## src/rtl/tetris_pkg.sv

```systemverilog
// Board geometry, cell word type and row-fetch state encoding shared by the
// row fetcher, colour mapper and game logic.
package tetris_pkg;

  localparam int ROW_CELLS  = 10;
  localparam int BOARD_ROWS = 20;

  typedef logic [15:0] cell_t;

  typedef enum logic [1:0] {
    IDLE  = 2'd0,
    LOAD  = 2'd1,
    FETCH = 2'd2,
    DONE  = 2'd3
  } fetch_state_t;

endpackage

```

## src/rtl/fifo_pop_ctrl.sv

```systemverilog
// Read-FIFO pop pacing: issues up to ROW_CELLS pops, never more than the FIFO holds,
// and tracks which returned word lands in which cell. rd_req is combinational on rd_use.
module fifo_pop_ctrl #(
  parameter int ROW_CELLS = 10,
  parameter int IDX_W     = $clog2(ROW_CELLS + 1)
) (
  input  logic             Clk,
  input  logic             Reset,
  input  logic             clr,
  input  logic             en,
  input  logic [15:0]      rd_use,
  output logic             rd_req,
  output logic             capture,
  output logic [IDX_W-1:0] cap_idx
);

  logic [IDX_W-1:0] issued_q, issued_d;
  logic [IDX_W-1:0] cap_idx_q, cap_idx_d;
  logic             inflight_q, inflight_d;

  // rd_use does not yet reflect last cycle's pop, so that word is discounted.
  always_comb begin
    rd_req     = en && (issued_q < IDX_W'(ROW_CELLS)) && (rd_use > {15'd0, inflight_q});
    issued_d   = issued_q;
    cap_idx_d  = cap_idx_q;
    inflight_d = rd_req;
    if (clr) begin
      issued_d   = '0;
      cap_idx_d  = '0;
      inflight_d = 1'b0;
    end else begin
      if (rd_req)     issued_d  = issued_q + IDX_W'(1);
      if (inflight_q) cap_idx_d = cap_idx_q + IDX_W'(1);
    end
  end

  always_ff @(posedge Clk or posedge Reset) begin
    if (Reset) begin
      issued_q   <= '0;
      cap_idx_q  <= '0;
      inflight_q <= 1'b0;
    end else begin
      issued_q   <= issued_d;
      cap_idx_q  <= cap_idx_d;
      inflight_q <= inflight_d;
    end
  end

  assign capture = inflight_q;
  assign cap_idx = cap_idx_q;

endmodule

```

## src/rtl/board_row_fetch.sv

```systemverilog
// Fetches one playfield row from the SDRAM read FIFO into a parallel row buffer.
// Minimum 13 cycles request-to-ready; requests arriving mid-fetch queue as one pending (latest wins).
module board_row_fetch #(
  parameter int          ROW_CELLS   = tetris_pkg::ROW_CELLS,
  parameter int          BOARD_ROWS  = tetris_pkg::BOARD_ROWS,
  parameter logic [24:0] BASE_ADDR   = 25'h0,
  parameter int          STRIDE_LOG2 = 4,
  parameter int          TIMEOUT     = 1024
) (
  input  logic                                Clk,
  input  logic                                Reset,
  input  logic                                row_ld,
  input  logic [7:0]                          row_num,
  output logic                                row_ready,
  output logic                                row_err,
  output tetris_pkg::cell_t [ROW_CELLS-1:0]   row_data,
  output logic [24:0]                         rd_addr,
  output logic                                rd_load,
  output logic                                rd_req,
  input  logic [15:0]                         rd_data,
  input  logic [15:0]                         rd_use
);
  import tetris_pkg::*;

  localparam int IDX_W = $clog2(ROW_CELLS + 1);
  localparam int TO_W  = $clog2(TIMEOUT + 1);

  fetch_state_t            state_q, state_d;
  logic [7:0]              row_q, row_d;
  logic [7:0]              pend_num_q, pend_num_d;
  logic                    pend_q, pend_d;
  logic                    row_ready_q, row_ready_d;
  logic                    row_err_q, row_err_d;
  logic                    rd_load_q, rd_load_d;
  logic [24:0]             rd_addr_q, rd_addr_d;
  cell_t [ROW_CELLS-1:0]   row_data_q, row_data_d;
  logic [TO_W-1:0]         to_q, to_d;

  logic                    pop_clr, pop_en, capture, timeout_hit, accept;
  logic [IDX_W-1:0]        cap_idx;
  logic [7:0]              ld_num;

  function automatic logic in_range(input logic [7:0] n);
    return int'(n) < BOARD_ROWS;
  endfunction

  function automatic logic [24:0] row_addr(input logic [7:0] n);
    return BASE_ADDR + (25'(n) << STRIDE_LOG2);
  endfunction

  fifo_pop_ctrl #(
    .ROW_CELLS (ROW_CELLS),
    .IDX_W     (IDX_W)
  ) u_pop (
    .Clk     (Clk),
    .Reset   (Reset),
    .clr     (pop_clr),
    .en      (pop_en),
    .rd_use  (rd_use),
    .rd_req  (rd_req),
    .capture (capture),
    .cap_idx (cap_idx)
  );

  assign timeout_hit = (state_q == FETCH) && !capture && (to_q == TO_W'(TIMEOUT - 1));
  assign pop_clr     = (state_q == LOAD);
  assign pop_en      = (state_q == FETCH) && !timeout_hit;
  // A fresh request overrides the stored one when both are present in DONE.
  assign ld_num      = row_ld ? row_num : pend_num_q;
  assign accept      = ((state_q == IDLE) || (state_q == DONE)) && (row_ld || pend_q);

  always_comb begin
    state_d     = state_q;
    row_d       = row_q;
    pend_d      = pend_q;
    pend_num_d  = pend_num_q;
    row_ready_d = row_ready_q;
    row_err_d   = row_err_q;
    rd_load_d   = 1'b0;
    rd_addr_d   = rd_addr_q;
    row_data_d  = row_data_q;
    to_d        = to_q;

    if (accept) begin
      row_d       = ld_num;
      pend_d      = 1'b0;
      row_ready_d = 1'b0;
      row_err_d   = 1'b0;
      state_d     = LOAD;
      if (in_range(ld_num)) begin
        rd_load_d = 1'b1;
        rd_addr_d = row_addr(ld_num);
      end
    end

    case (state_q)
      LOAD: begin
        row_data_d = '0;
        to_d       = '0;
        if (in_range(row_q)) begin
          state_d = FETCH;
        end else begin
          state_d     = DONE;
          row_ready_d = 1'b1;
        end
      end
      FETCH: begin
        to_d = capture ? '0 : to_q + TO_W'(1);
        for (int i = 0; i < ROW_CELLS; i++) begin
          if (capture && (cap_idx == IDX_W'(i))) row_data_d[i] = rd_data;
        end
        if (capture && (cap_idx == IDX_W'(ROW_CELLS - 1))) begin
          state_d     = DONE;
          row_ready_d = 1'b1;
        end else if (timeout_hit) begin
          state_d     = DONE;
          row_ready_d = 1'b1;
          row_err_d   = 1'b1;
        end
      end
      default: ;
    endcase

    if (((state_q == LOAD) || (state_q == FETCH)) && row_ld) begin
      pend_d     = 1'b1;
      pend_num_d = row_num;
    end
  end

  always_ff @(posedge Clk or posedge Reset) begin
    if (Reset) begin
      state_q     <= IDLE;
      row_q       <= '0;
      pend_q      <= 1'b0;
      pend_num_q  <= '0;
      row_ready_q <= 1'b0;
      row_err_q   <= 1'b0;
      rd_load_q   <= 1'b0;
      rd_addr_q   <= BASE_ADDR;
      row_data_q  <= '0;
      to_q        <= '0;
    end else begin
      state_q     <= state_d;
      row_q       <= row_d;
      pend_q      <= pend_d;
      pend_num_q  <= pend_num_d;
      row_ready_q <= row_ready_d;
      row_err_q   <= row_err_d;
      rd_load_q   <= rd_load_d;
      rd_addr_q   <= rd_addr_d;
      row_data_q  <= row_data_d;
      to_q        <= to_d;
    end
  end

  assign row_ready = row_ready_q;
  assign row_err   = row_err_q;
  assign row_data  = row_data_q;
  assign rd_addr   = rd_addr_q;
  assign rd_load   = rd_load_q;

endmodule

```

## config.mk

```make
export PLATFORM = ihp-sg13g2
export DESIGN_NAME = board_row_fetch
export DESIGN_NICKNAME = d
export VERILOG_FILES = /design/src/rtl/tetris_pkg.sv /design/src/rtl/fifo_pop_ctrl.sv /design/src/rtl/board_row_fetch.sv
export SDC_FILE = /design/constraint.sdc
export NUM_CORES = 1
export LEC_CHECK = 0
export BUFFER_PORTS_ARGS = -buffer_cell sg13g2_buf_2
export CORE_UTILIZATION = 50
export DETAILED_ROUTE_END_ITERATION = 7
export GPL_ROUTABILITY_DRIVEN = 0
export PLACE_DENSITY = 0.85
export SLEW_MARGIN = 10
export SYNTH_ARGS = -nofsm -noshare
export SYNTH_HDL_FRONTEND = slang
export SYNTH_SLANG_ARGS = --single-unit
export TNS_END_PERCENT = 20
```

## constraint.sdc

```tcl
create_clock -name Clk -period 6.74 [get_ports Clk]
set_input_delay 1.348 -clock Clk [delete_from_list [all_inputs] [get_ports Clk]]
set_output_delay 1.348 -clock Clk [all_outputs]
set_load 0.02 [all_outputs]
```

## ihp-sg13g2_excerpts/config.mk

```make
# Excerpt of ihp-sg13g2/config.mk
# A value set with ?= is a default, which the design's own settings replace.
export DONT_USE_CELLS += \
sg13g2_lgcp_1 \
sg13g2_sighold \
sg13g2_slgcp_1 \
sg13g2_dfrbp_2
export CORE_MARGIN ?= 17.5
export PLACE_DENSITY ?= 0.65
export MIN_ROUTING_LAYER    ?= Metal2
export MAX_ROUTING_LAYER    ?= Metal5
```

## ihp-sg13g2_excerpts/tech.lef

```lef
# Excerpt of ihp-sg13g2/lef/sg13g2_tech.lef
LAYER Metal1
  TYPE ROUTING ;
  DIRECTION HORIZONTAL ;
  PITCH 0.42 ;
  WIDTH 0.16 ;
END Metal1
LAYER Metal2
  TYPE ROUTING ;
  DIRECTION VERTICAL ;
  PITCH 0.48 ;
  WIDTH 0.20 ;
END Metal2
LAYER Metal3
  TYPE ROUTING ;
  DIRECTION HORIZONTAL ;
  PITCH 0.42 ;
  WIDTH 0.20 ;
END Metal3
LAYER Metal4
  TYPE ROUTING ;
  DIRECTION VERTICAL ;
  PITCH 0.48 ;
  WIDTH 0.20 ;
END Metal4
LAYER Metal5
  TYPE ROUTING ;
  DIRECTION HORIZONTAL ;
  PITCH 0.42 ;
  WIDTH 0.20 ;
END Metal5
# Excerpt of ihp-sg13g2/lef/sg13g2_stdcell.lef
SITE CoreSite
  CLASS CORE ;
  SIZE 0.48 BY 3.78 ;
END CoreSite
```

## ihp-sg13g2_excerpts/setRC.tcl

```tcl
# Excerpt of ihp-sg13g2/setRC.tcl
# Resistance in kohm and capacitance in pF, per um of wire. Final timing uses extracted values instead.
set_layer_rc -layer Metal2 -resistance 2.53519E-03 -capacitance 1.69121E-04
set_layer_rc -layer Metal3 -resistance 1.54329E-03 -capacitance 1.82832E-04
set_layer_rc -layer Metal4 -resistance 6.31424E-04 -capacitance 1.66454E-04
set_layer_rc -layer Metal5 -resistance 6.84051E-04 -capacitance 8.57431E-05
set_wire_rc -signal -resistance 2.07259E-03 -capacitance 1.73072E-04
set_wire_rc -clock -resistance 2.48603E-03 -capacitance 1.44812E-04
```

## ihp-sg13g2_excerpts/cells.lib

```liberty
/* Excerpt of the cell library that the flow read, with its values unchanged. Cells: for some kinds
   of gate, the type with the most instances after synthesis (run 1). It also covers part of the
   worst setup path after synthesis (run 1). Some of that path's arcs have their delay table, with
   only the index points near the path's slews and loads. Of an arc's conditions, only those that
   set its delay on the path are kept. Everything else is left out. */
/* ihp-sg13g2/lib/sg13g2_stdcell_typ_1p20V_25C.lib */
library (sg13g2_stdcell_typ_1p20V_25C) {
  delay_model : table_lookup;
  capacitive_load_unit (1,pf);
  leakage_power_unit : "1pW";
  time_unit : "1ns";
  voltage_unit : "1V";
  nom_temperature : 25;
  nom_voltage : 1.2;
  operating_conditions (sg13g2_stdcell_typ_1p20V_25C) {
    process : 1;
    temperature : 25;
    voltage : 1.2;
  }
  lu_table_template (TIMING_DELAY_7x7ds1) {
    variable_1 : input_net_transition;
    variable_2 : total_output_net_capacitance;
  }
  cell (sg13g2_a221oi_1) {
    area : 14.5152;
    pin (Y) {
      direction : "output";
      function : "!((A1*A2)+(B1*B2)+C1)";
      timing () {
        related_pin : "B2";
        timing_sense : negative_unate;
        timing_type : combinational;
        when : "(A1 * !A2 * B1 * !C1)";
        cell_fall (TIMING_DELAY_7x7ds1) {
          index_1 ("0.0186, 0.0966");
          index_2 ("0.001, 0.0234, 0.039");
          values ( \
            "0.0498867, 0.144557, 0.208951", \
            "0.0800068, 0.18212, 0.247017" \
          );
        }
      }
    }
    pin (A1) {
      direction : "input";
      capacitance : 0.00296655;
    }
    pin (A2) {
      direction : "input";
      capacitance : 0.00300247;
    }
    pin (B1) {
      direction : "input";
      capacitance : 0.00292453;
    }
    pin (B2) {
      direction : "input";
      capacitance : 0.00302059;
    }
    pin (C1) {
      direction : "input";
      capacitance : 0.0028559;
    }
  }
  cell (sg13g2_and4_1) {
    area : 14.5152;
    pin (X) {
      direction : "output";
      function : "(A*B*C*D)";
      timing () {
        related_pin : "D";
        timing_sense : positive_unate;
        timing_type : combinational;
        cell_rise (TIMING_DELAY_7x7ds1) {
          index_1 ("0.0186, 0.0966, 0.174");
          index_2 ("0.001, 0.0234");
          values ( \
            "0.139669, 0.222515", \
            "0.167619, 0.250848", \
            "0.188147, 0.272422" \
          );
        }
      }
    }
    pin (A) {
      direction : "input";
      capacitance : 0.00236977;
    }
    pin (B) {
      direction : "input";
      capacitance : 0.00249579;
    }
    pin (C) {
      direction : "input";
      capacitance : 0.00249119;
    }
    pin (D) {
      direction : "input";
      capacitance : 0.00249915;
    }
  }
  cell (sg13g2_buf_2) {
    area : 9.072;
    pin (X) {
      direction : "output";
      function : "A";
      timing () {
        related_pin : "A";
        timing_sense : positive_unate;
        timing_type : combinational;
        cell_fall (TIMING_DELAY_7x7ds1) {
          index_1 ("0.0186, 0.0966");
          index_2 ("0.001, 0.0468");
          values ( \
            "0.0610477, 0.122568", \
            "0.0973287, 0.160149" \
          );
        }
      }
    }
    pin (A) {
      direction : "input";
      capacitance : 0.00261926;
    }
  }
  cell (sg13g2_dfrbpq_1) {
    area : 48.9888;
    cell_leakage_power : 510.516;
    pin (Q) {
      direction : "output";
      function : "IQ";
    }
    pin (CLK) {
      direction : "input";
      capacitance : 0.00276968;
    }
    pin (D) {
      direction : "input";
      capacitance : 0.00141962;
    }
    pin (RESET_B) {
      direction : "input";
      capacitance : 0.00508666;
    }
    ff (IQ,IQN) {
      clear : "RESET_B'";
      clocked_on : "CLK";
      next_state : "D";
    }
  }
  cell (sg13g2_mux2_1) {
    area : 18.144;
    cell_leakage_power : 246.339;
    pin (X) {
      direction : "output";
      function : "(!S*A0)+(S*A1)";
    }
    pin (A0) {
      direction : "input";
      capacitance : 0.00278055;
    }
    pin (A1) {
      direction : "input";
      capacitance : 0.00288461;
    }
    pin (S) {
      direction : "input";
      capacitance : 0.00505031;
    }
  }
  cell (sg13g2_nand2_1) {
    area : 7.2576;
    cell_leakage_power : 81.2456;
    pin (Y) {
      direction : "output";
      function : "!(A*B)";
    }
    pin (A) {
      direction : "input";
      capacitance : 0.00288593;
    }
    pin (B) {
      direction : "input";
      capacitance : 0.00297812;
    }
  }
  cell (sg13g2_nor4_1) {
    area : 10.8864;
    pin (Y) {
      direction : "output";
      function : "!(A+B+C+D)";
      timing () {
        related_pin : "A";
        timing_sense : negative_unate;
        timing_type : combinational;
        cell_rise (TIMING_DELAY_7x7ds1) {
          index_1 ("0.0186, 0.0966, 0.174");
          index_2 ("0.001, 0.0234");
          values ( \
            "0.11587, 0.382602", \
            "0.141161, 0.408673", \
            "0.158012, 0.427982" \
          );
        }
      }
    }
    pin (A) {
      direction : "input";
      capacitance : 0.00298675;
    }
    pin (B) {
      direction : "input";
      capacitance : 0.003003;
    }
    pin (C) {
      direction : "input";
      capacitance : 0.00297233;
    }
    pin (D) {
      direction : "input";
      capacitance : 0.00283259;
    }
  }
  cell (sg13g2_o21ai_1) {
    area : 9.072;
    cell_leakage_power : 126.64;
    pin (Y) {
      direction : "output";
      function : "!((A1+A2)*B1)";
    }
    pin (A1) {
      direction : "input";
      capacitance : 0.00337155;
    }
    pin (A2) {
      direction : "input";
      capacitance : 0.0033406;
    }
    pin (B1) {
      direction : "input";
      capacitance : 0.00320963;
    }
  }
}
```

After elaboration in Yosys (flattened, before gate mapping)
Cells that the tools add are included.
{"block": "totals", "input_bits": 43, "out_inout_bits": 189, "reg_bits": 210, "elab_cells": 128}
{"block": "op_classes", "add_sub_neg": 3, "muxes": 37, "order_cmp": 4, "reduce_logical": 39, "n_eq_ne": 23}
{"op": "$pmux 160 s2", "count": 1}
{"op": "$mux 16", "count": 10}
{"op": "$pmux 11 s2", "count": 1}
{"op": "$reduce_and 2->1", "count": 11}
{"op": "$ne 2x1->1 const B", "count": 10}
{"op": "$logic_and 1x1->1", "count": 17}
{"op": "$eq 4x3->1 const B", "count": 4}
{"op": "$gt 16x1->1", "count": 1}
{"op": "$lt 8x5->1 const B", "count": 2}
{"op": "$mux 4", "count": 4}
{"op": "$mux 1", "count": 14}
{"op": "$add 11x1->11 const B", "count": 1}
{"op": "$eq 11x10->1 const B", "count": 1}
{"op": "$mux 11", "count": 1}
{"op": "$add 4x1->4 const B", "count": 2}
{"op": "$eq 4x2->1 const B", "count": 2}
{"op": "$eq 4x4->1 const B", "count": 2}
{"op": "$mux 8", "count": 1}
{"op": "$reduce_bool 2->1", "count": 4}
{"op": "$mux 2", "count": 3}
{"op": "$eq 2x2->1 const B", "count": 2}
{"op": "$eq 4x1->1 const B", "count": 1}
{"op": "$logic_not 4->1", "count": 1}
{"op": "$lt 4x4->1 const B", "count": 1}
{"op": "6 further kinds", "count": 9}

Depth between registers and ports, before layout
Gate-level depths: netlist (run 1).
{"block": "depth", "depth_word": 9, "mapped_depth": 8, "mapped_depth_nobuf": 5}

Cells and area by module
Synthesis (run 1) repeated with hierarchy kept, for this count alone.
{"block": "hier_totals", "hier_cells": 953, "area_unflattened_um2": 17543.1}
{"mod": "board_row_fetch", "n_inst": 1, "cells_each": 904, "area_each_um2": 16648.6}
{"mod": "fifo_pop_ctrl", "n_inst": 1, "cells_each": 49, "area_each_um2": 894.5}

Least setup slack after synthesis (run 1)
Ideal clock, no wire load.
{"block": "synth_timing", "path_kind": "input-to-output", "from": "input rd_use[4]", "to": "output rd_req", "n_path_buf": 1, "arrival_ps": 1864, "path_slack_ps": 3528, "cell_stages": 4, "path_cell_list": "nor4_1 and4_1 a221oi_1 buf_2"}
{"block": "synth_via", "elab_chain_len": 2}
{"element": "start, declared", "line": "board_row_fetch.sv:21", "rtl": "input logic [15:0] rd_use"}
{"element": "$gt 16x1->1", "line": "fifo_pop_ctrl.sv:23", "rtl": "rd_req = en && (issued_q < IDX_W'(ROW_CELLS)) && (rd_use > {15'd0, inflight_q});"}
{"element": "$logic_and 1x1->1", "line": "fifo_pop_ctrl.sv:23"}
{"element": "end, declared", "line": "board_row_fetch.sv:19", "rtl": "output logic rd_req,"}
Every way passes these cells.

Final worst setup path (run 1)
{"block": "layout_timing", "from": "input rd_use[0]", "to": "output rd_req"}
Same word-level chain as after synthesis.

The excerpt's cells in the synthesized netlist (run 1)
{"cell": "dfrbpq_1", "count": 208, "total_area_um2": 10189.7}
{"cell": "nand2_1", "count": 141, "total_area_um2": 1023.3}
{"cell": "o21ai_1", "count": 125, "total_area_um2": 1134.0}
{"cell": "mux2_1", "count": 73, "total_area_um2": 1324.5}
{"cell": "buf_2", "count": 28, "total_area_um2": 254.0}
{"cell": "nor4_1", "count": 6, "total_area_um2": 65.3}
{"cell": "a221oi_1", "count": 1, "total_area_um2": 14.5}
{"cell": "and4_1", "count": 1, "total_area_um2": 14.5}
{"cell": "types not in the excerpt (23)", "count": 186, "total_area_um2": 1779.8}
{"cell": "all cells", "count": 769, "total_area_um2": 15799.7}

Cell delays on the worst setup path before layout (run 1)
Ideal clock, no wire load.
{"block": "synth_launch", "path_kind": "input-to-output", "port_arrival_ns": 1.3480}
{"cell": "nor4_1", "pins": "A -> Y", "edge_in_out": "fall -> rise", "in_slew_ns": 0.0000, "fanout": 1, "load_cap_pF": 0.0026, "cell_delay_ns": 0.1283}
{"cell": "and4_1", "pins": "D -> X", "edge_in_out": "rise -> rise", "in_slew_ns": 0.1057, "fanout": 1, "load_cap_pF": 0.0031, "cell_delay_ns": 0.1778}
{"cell": "a221oi_1", "pins": "B2 -> Y", "edge_in_out": "rise -> fall", "in_slew_ns": 0.0401, "fanout": 1, "load_cap_pF": 0.0026, "cell_delay_ns": 0.0650}
{"cell": "buf_2", "pins": "A -> X", "edge_in_out": "fall -> fall", "in_slew_ns": 0.0815, "fanout": 8, "load_cap_pF": 0.0411, "cell_delay_ns": 0.1451}
{"block": "synth_capture", "arrival_ns": 1.8642, "required_time_ns": 5.3920, "path_slack_ns": 3.5278}

==> out/qor.txt, run 1 <==
post-route setup TNS -> 0 ps
CP most frequent cell -> buf_2
mean post-synth cell area -> 20.5 um^2
share of the synthesized area in the top cell type -> 0.645
vias per cell -> 6.15
Metal4 routed WL -> 679 um
CTS buffer count -> 31
most frequent cell after synthesis -> dfrbpq_1
hpwl dp -> 25400 um
CP Capture Type -> output pin
critical path's slowest cell -> a221oi_1
Tightest Pin Transition -> 494 ps
synthesis-to-layout area growth -> 21.8%
RSZ-0062 raised after global routing -> no
flop-to-flop setup slack -> 4890 ps
Avg WL per Cell -> 31.4 um
CP Class -> input pin to output pin
wl on Metal2 -> 18300 um
WHS Path Cells -> 1
# setup viols final -> 0
worst setup margin -> 3220 ps
sequential element share of the synthesized area -> 0.645
DP Worst Slack -> 3230 ps
CP peak stage delay -> 420 ps
Req. time, crit path -> 5390 ps
CTS Buffer Depth -> 3
row cnt -> 46
Final Util -> 0.625
synth unique cells -> 31
Levels on crit path -> 5
Starting Density -> 0.513
die width -> 213 um
first-pass GRT wire length -> 49700 um
largest net degree at the start of global routing -> 9
number of global-route vias before repair -> 6639
initial antenna violation count -> 0
worst clock skew -> 7.44 ps
Max Cap Viol -> 0
Tmin final -> 3520 ps
worst skew pair latency -> 300 ps
hold buffers post-CTS -> 0
Worst Hold Slack -> 271 ps
Detail Route Antenna Nets -> 0
Metal3 WL post-DR -> 14100 um
Slew headroom -> 0.803
Power Dens Cells -> 188 nW/um^2
NumNets Final -> 1097
share of layout cells above drive strength 1 -> 0.242
DR vias -> 6486
CTS Sinks -> 208
Cell Chain, Critical Path -> buf_2, nand2b_1, and4_1, a221oi_1, buf_2
DRC Markers -> 0
startpoint types -> input pin
num ports -> 232
Tcrit/Tclk final -> 0.522
CP Buf/Inv Count -> 2
biggest area consumer among synthesized cells -> dfrbpq_1
Resize count post-CTS -> 0
fin area -> 19200 um^2
Hold Path Class -> flip-flop to flip-flop
setup bufs post-CTS -> 0
total track usage -> 0.0948
CTS tree -> built
Core Region -> 30800 um^2
cell area after synthesis -> 15800 um^2
die height -> 213 um
input/output buffers -> 214
CP Data Arrival Time -> 2170 ps
delay-heaviest family, CP -> compound AO/OA/AOI/OAI gates
status -> finished clean
Synth Register Bits -> 208
# diodes -> 0
Post-DP Area -> 17900 um^2
Hold Vio Cnt, Final -> 0
f_max -> 0.284 GHz
ranking of synthesized cells by area -> dfrbpq_1, mux2_1, o21ai_1
Tapcell Cnt -> 0
max-fanout violation count -> 0
Register-to-Register Path Depth -> 10
Root Buffer -> buf_8
Fillers -> 1473
worst-path maximum fanout -> 8
die area -> 45300 um^2
TritonRoute pass-1 iters -> 4
Most used DFF post-synth -> dfrbpq_1
Syn Inst Count -> 769
leakage power -> 864 nW
Initial DRC Count -> 364
clk slew on worst S/H paths -> 30 ps
H-tree depth -> 2
final WL -> 33100 um
Peak VDD IR -> 0.00330 V
Yosys warning total -> 1
synth cell count leaders -> dfrbpq_1, nand2_1, o21ai_1
max-slew violations -> 0
Overflow after GRT -> 0
-- sequential cells by signal (all words and copies together) (netlist names) --
signal	count
pend_num_q	8
u_pop.issued_q	4
row_data	160
row_err	1
u_pop.capture	1
pend_q	1
rd_load	1
u_pop.cap_idx	4
row_ready	1
rd_addr	8
state_q	2
row_q	6
to_q	11
-- metal layers --
metal | track usage | part of all wire | up-vias
Metal3 | 0.144 | 0.43 | 117
Metal1 | - | - | 3291
Metal4 | 0.000293 | 0.021 | 2
Metal5 | 0 | 0 | -
Metal2 | 0.246 | 0.55 | 3076
-- power by group --
part,internal [mW],switching [mW]
Combinational,0.251,0.384
Clock,0.654,0.350
Sequential,1.90,0.0653
-- final cells by class --
| class | count | area (um^2) | share of cell area |
|---|---|---|---|
| clock buffer | 33 | 1390 | 0.0721 |
| inverter | 15 | 81.6 | 0.00424 |
| multi-input combinational | 478 | 4870 | 0.253 |
| sequential | 208 | 10200 | 0.530 |
| tie | 17 | 123 | 0.00641 |
| timing repair buffer | 303 | 2590 | 0.134 |
-- worst paths after layout --
kind	start	end
hold reg to reg	rd_addr[9]	rd_addr[9]
max in group asynchronous	Reset	row_data[115]
hold / removal	rd_addr[9]	rd_addr[9]
setup / recovery	rd_use[0]	rd_req
min in group asynchronous	Reset	row_data[47]
setup reg to reg	u_pop.capture	row_data[148]
-- cells in the final DEF, fill, tap and decap left out, types with 17 or more instances in the layout --
cell type and instances:
and2_1 24, buf_1 89, buf_16 28, buf_2 214, dfrbpq_1 208, mux2_1 73
nand2_1 141, nand3_1 21, nor2_1 23, o21ai_1 125, tielo 17
-- metrics by stage --
step | total power, mW | cells
finish | 3.61 | 1054
global route | 3.72 | 1054
CTS | 3.61 | 1054
detailed placement | 2.62 | 1021
global placement | 2.60 | 1021
floorplan | 2.45 | 785
-- cell families after synthesis --
| group | count (synthesis) | share of synthesized area |
|---|---|---|
| AND/OR/NAND/NOR | 245 | 0.125 |
| flip-flops | 208 | 0.645 |
| AO/OA/AOI/OAI | 146 | 0.0865 |
| buffers and inverters | 82 | 0.0463 |
| multiplexers | 73 | 0.0838 |
| XOR/XNOR | 14 | 0.0129 |
| other | 1 | 0.000459 |
(Power assumes the default switching activity.)
==> inputs of run 2 (changes only) <==
--- a/config.mk
+++ b/config.mk
@@ -6,10 +6,10 @@
 export NUM_CORES = 1
 export LEC_CHECK = 0
 export BUFFER_PORTS_ARGS = -buffer_cell sg13g2_buf_2
-export CORE_UTILIZATION = 50
+export CORE_UTILIZATION = 48
 export DETAILED_ROUTE_END_ITERATION = 7
 export GPL_ROUTABILITY_DRIVEN = 0
-export PLACE_DENSITY = 0.85
+export PLACE_DENSITY = 0.86
 export SLEW_MARGIN = 10
 export SYNTH_ARGS = -nofsm -noshare
 export SYNTH_HDL_FRONTEND = slang
==> constraint.sdc (replaced) <==
create_clock -name Clk -period 2.9 [get_ports Clk]
set_input_delay 0.58 -clock Clk [delete_from_list [all_inputs] [get_ports Clk]]
set_output_delay 0.58 -clock Clk [all_outputs]
set_load 0.02 [all_outputs]
==> out/qor.txt, run 2 (synthesis results as in run 1) <==
CP Buf/Inv Count -> 1 (-1)
worst clock skew -> 4.44 ps (-3.00 ps)
max-fanout violation count -> 0 (unchanged)
Fillers -> 1573 (+6.8%)
Core Region -> 32100 um^2 (+4.4%)
area of the multi-input gates -> 4870 um^2 (unchanged)
worst skew pair latency -> 290 ps (about the same)
Register-to-Register Path Depth -> 7 (-3)
synthesis-to-layout area growth -> 21.8% (about the same)
die width -> 216 um (+1.7%)
status -> finished clean
row cnt -> 47 (+2.2%)
most frequent cells in the layout -> buf_2, dfrbpq_1, nand2_1
Cell Chain, Critical Path -> nor2b_1, nand2_1, a221oi_1, buf_2
Root Buffer -> buf_8
DR vias -> 6339 (-2.3%)
Detail Route Antenna Nets -> 0 (unchanged)
Peak VDD IR -> 0.00969 V (+190%)
number of global-route vias before repair -> 6567 (-1.1%)
Gate power share -> 0.178 (+0.002)
vias per cell -> 6.03 (-2.1%)
WHS Path Cells -> 1 (unchanged)
Tightest Pin Transition -> 507 ps (+13.2 ps)
RSZ-0062 raised after global routing -> no
R2R Path Start -> state_q[1]
CP Data Arrival Time -> 1520 ps (-650 ps)
H-tree depth -> 2 (unchanged)
critical path's slowest cell -> a221oi_1
first-pass GRT wire length -> 49800 um (+0.18%)
leakage power -> 948 nW (+9.7%)
CTS Sinks -> 208 (unchanged)
Avg WL per Cell -> 31.5 um (+0.34%)
commonest non-fill, non-tap cell in the layout -> buf_2
switching part of the total power -> 0.220 (-0.000991)
final WL -> 33100 um (+0.15%)
hold buffers post-CTS -> 0 (unchanged)
clock power share -> 0.275 (-0.003)
DP Worst Slack -> 894 ps (-2340 ps)
TritonRoute pass-1 iters -> 4 (unchanged)
register area -> 10200 um^2 (unchanged)
worst-path maximum fanout -> 8 (unchanged)
Tcrit/Tclk final -> 0.723
share of layout cells above drive strength 1 -> 0.246 (+0.00426)
DRC Markers -> 0 (unchanged)
P_sw -> 1.85 mW (+130%)
clk slew on worst S/H paths -> 30 ps (about the same)
CTS Buffer Depth -> 3 (unchanged)
max FFs per register -> 160 (unchanged)
reg-to-reg endpoint -> row_data[73]
Post-Layout Cell Count -> 1052 (-0.19%)
die height -> 216 um (+1.7%)
max-slew violations -> 0 (unchanged)
CTS buffer count -> 31 (unchanged)
NumNets Final -> 1095 (-0.18%)
num ports -> 232 (unchanged)
fin area -> 19200 um^2 (about the same)
Tmin final -> 2100 ps
flop-to-flop setup slack -> 990 ps (-3900 ps)
delay-heaviest family, CP -> simple AND/OR/NAND/NOR gates
# setup viols final -> 0 (unchanged)
Max Cap Viol -> 0 (unchanged)
Tapcell Cnt -> 0 (unchanged)
post-route setup TNS -> 0 ps (unchanged)
initial antenna violation count -> 0 (unchanged)
# diodes -> 0 (unchanged)
Power Dens Cells -> 435 nW/um^2 (+130%)
Final Util -> 0.599 (-0.0260)
Hold Path Origin -> rd_addr[10]
CTS tree -> built
Initial DRC Count -> 303 (-17%)
Resize count post-CTS -> 0 (unchanged)
setup bufs post-CTS -> 0 (unchanged)
largest net degree at the start of global routing -> 9 (unchanged)
total track usage -> 0.0910 (-0.00378)
input/output buffers -> 214 (unchanged)
worst setup margin -> 803 ps (-2420 ps)
Seq pwr share -> 0.546 (about the same)
Hold Vio Cnt, Final -> 0 (unchanged)
Slew headroom -> 0.798 (-0.00525)
P_int -> 6.53 mW (+130%)
die area -> 46800 um^2 (+3.5%)
f_max -> 0.477 GHz
CP Capture Type -> output pin
Hold Path Class -> flip-flop to flip-flop
Post-DP Area -> 17900 um^2 (about the same)
Overflow after GRT -> 0 (unchanged)
dpl cells -> 1019 (-0.20%)
startpoint types -> flip-flop
CP Class -> flip-flop to output pin
CP peak stage delay -> 350 ps (-70 ps)
hpwl dp -> 26300 um (+3.3%)
Starting Density -> 0.491 (-0.0216)
Req. time, crit path -> 2320 ps (-3070 ps)
Worst Hold Endpoint -> rd_addr[10]
==> run 2: changes by cell type in the layout (fill, tap and decap cells not counted), sizes merged <==
| cell | before | now |
|---|---|---|
| buf | 336 | 334 |
==> run 2: stage by stage <==
stage	power (mW)	hold WS, ps
2_1_floorplan	5.67	281
3_3_place_gp	6.07	263
3_5_place_dp	6.11	265
4_1_cts	8.41	273
5_1_grt	8.66	287
6_report	8.38	270
==> run 2: per-layer routing <==
layer   vias up  wire length [um]  global-route usage
Metal3       83             14400               0.141
Metal4        0               444                   0
Metal2     2970             18300               0.233
Metal5        -                 0                   0
Metal1     3286                 -                   -
==> run 2: worst max path at each step <==
stage | start | end | slack (ps) | cells after the start
floorplan | Reset | pend_num_q[0] | 320 | 1
global placement | rd_use[0] | rd_req | 940 | 5
detailed placement | rd_use[0] | rd_req | 890 | 5
CTS | state_q[1] | rd_req | 780 | 4
global route | state_q[1] | rd_req | 650 | 4
finish | state_q[1] | rd_req | 800 | 4
==> run 2: worst register-to-register path, delay by kind of cell (launching register included) <==
family / cells / stage delay [ps]
buf+inv: 4 / 720
simple gates: 2 / 710
flops: 1 / 210
compound gates: 1 / 120
==> run 2: layout make-up <==
cell class	count	area share
multi-input combinational	478	0.253
inverter	15	0.00434
clock buffer	33	0.0721
timing repair buffer	301	0.135
sequential	208	0.529
tie	17	0.00641
==> run 2: power by group through the flow <==
stage	Sequential (mW)	Clock [mW]	Combinational [mW]
detailed placement	4.61	0	1.50
floorplan	4.72	0	0.945
global placement	4.60	0	1.47
global route	4.61	2.42	1.63
finish	4.58	2.31	1.50
CTS	4.58	2.32	1.51
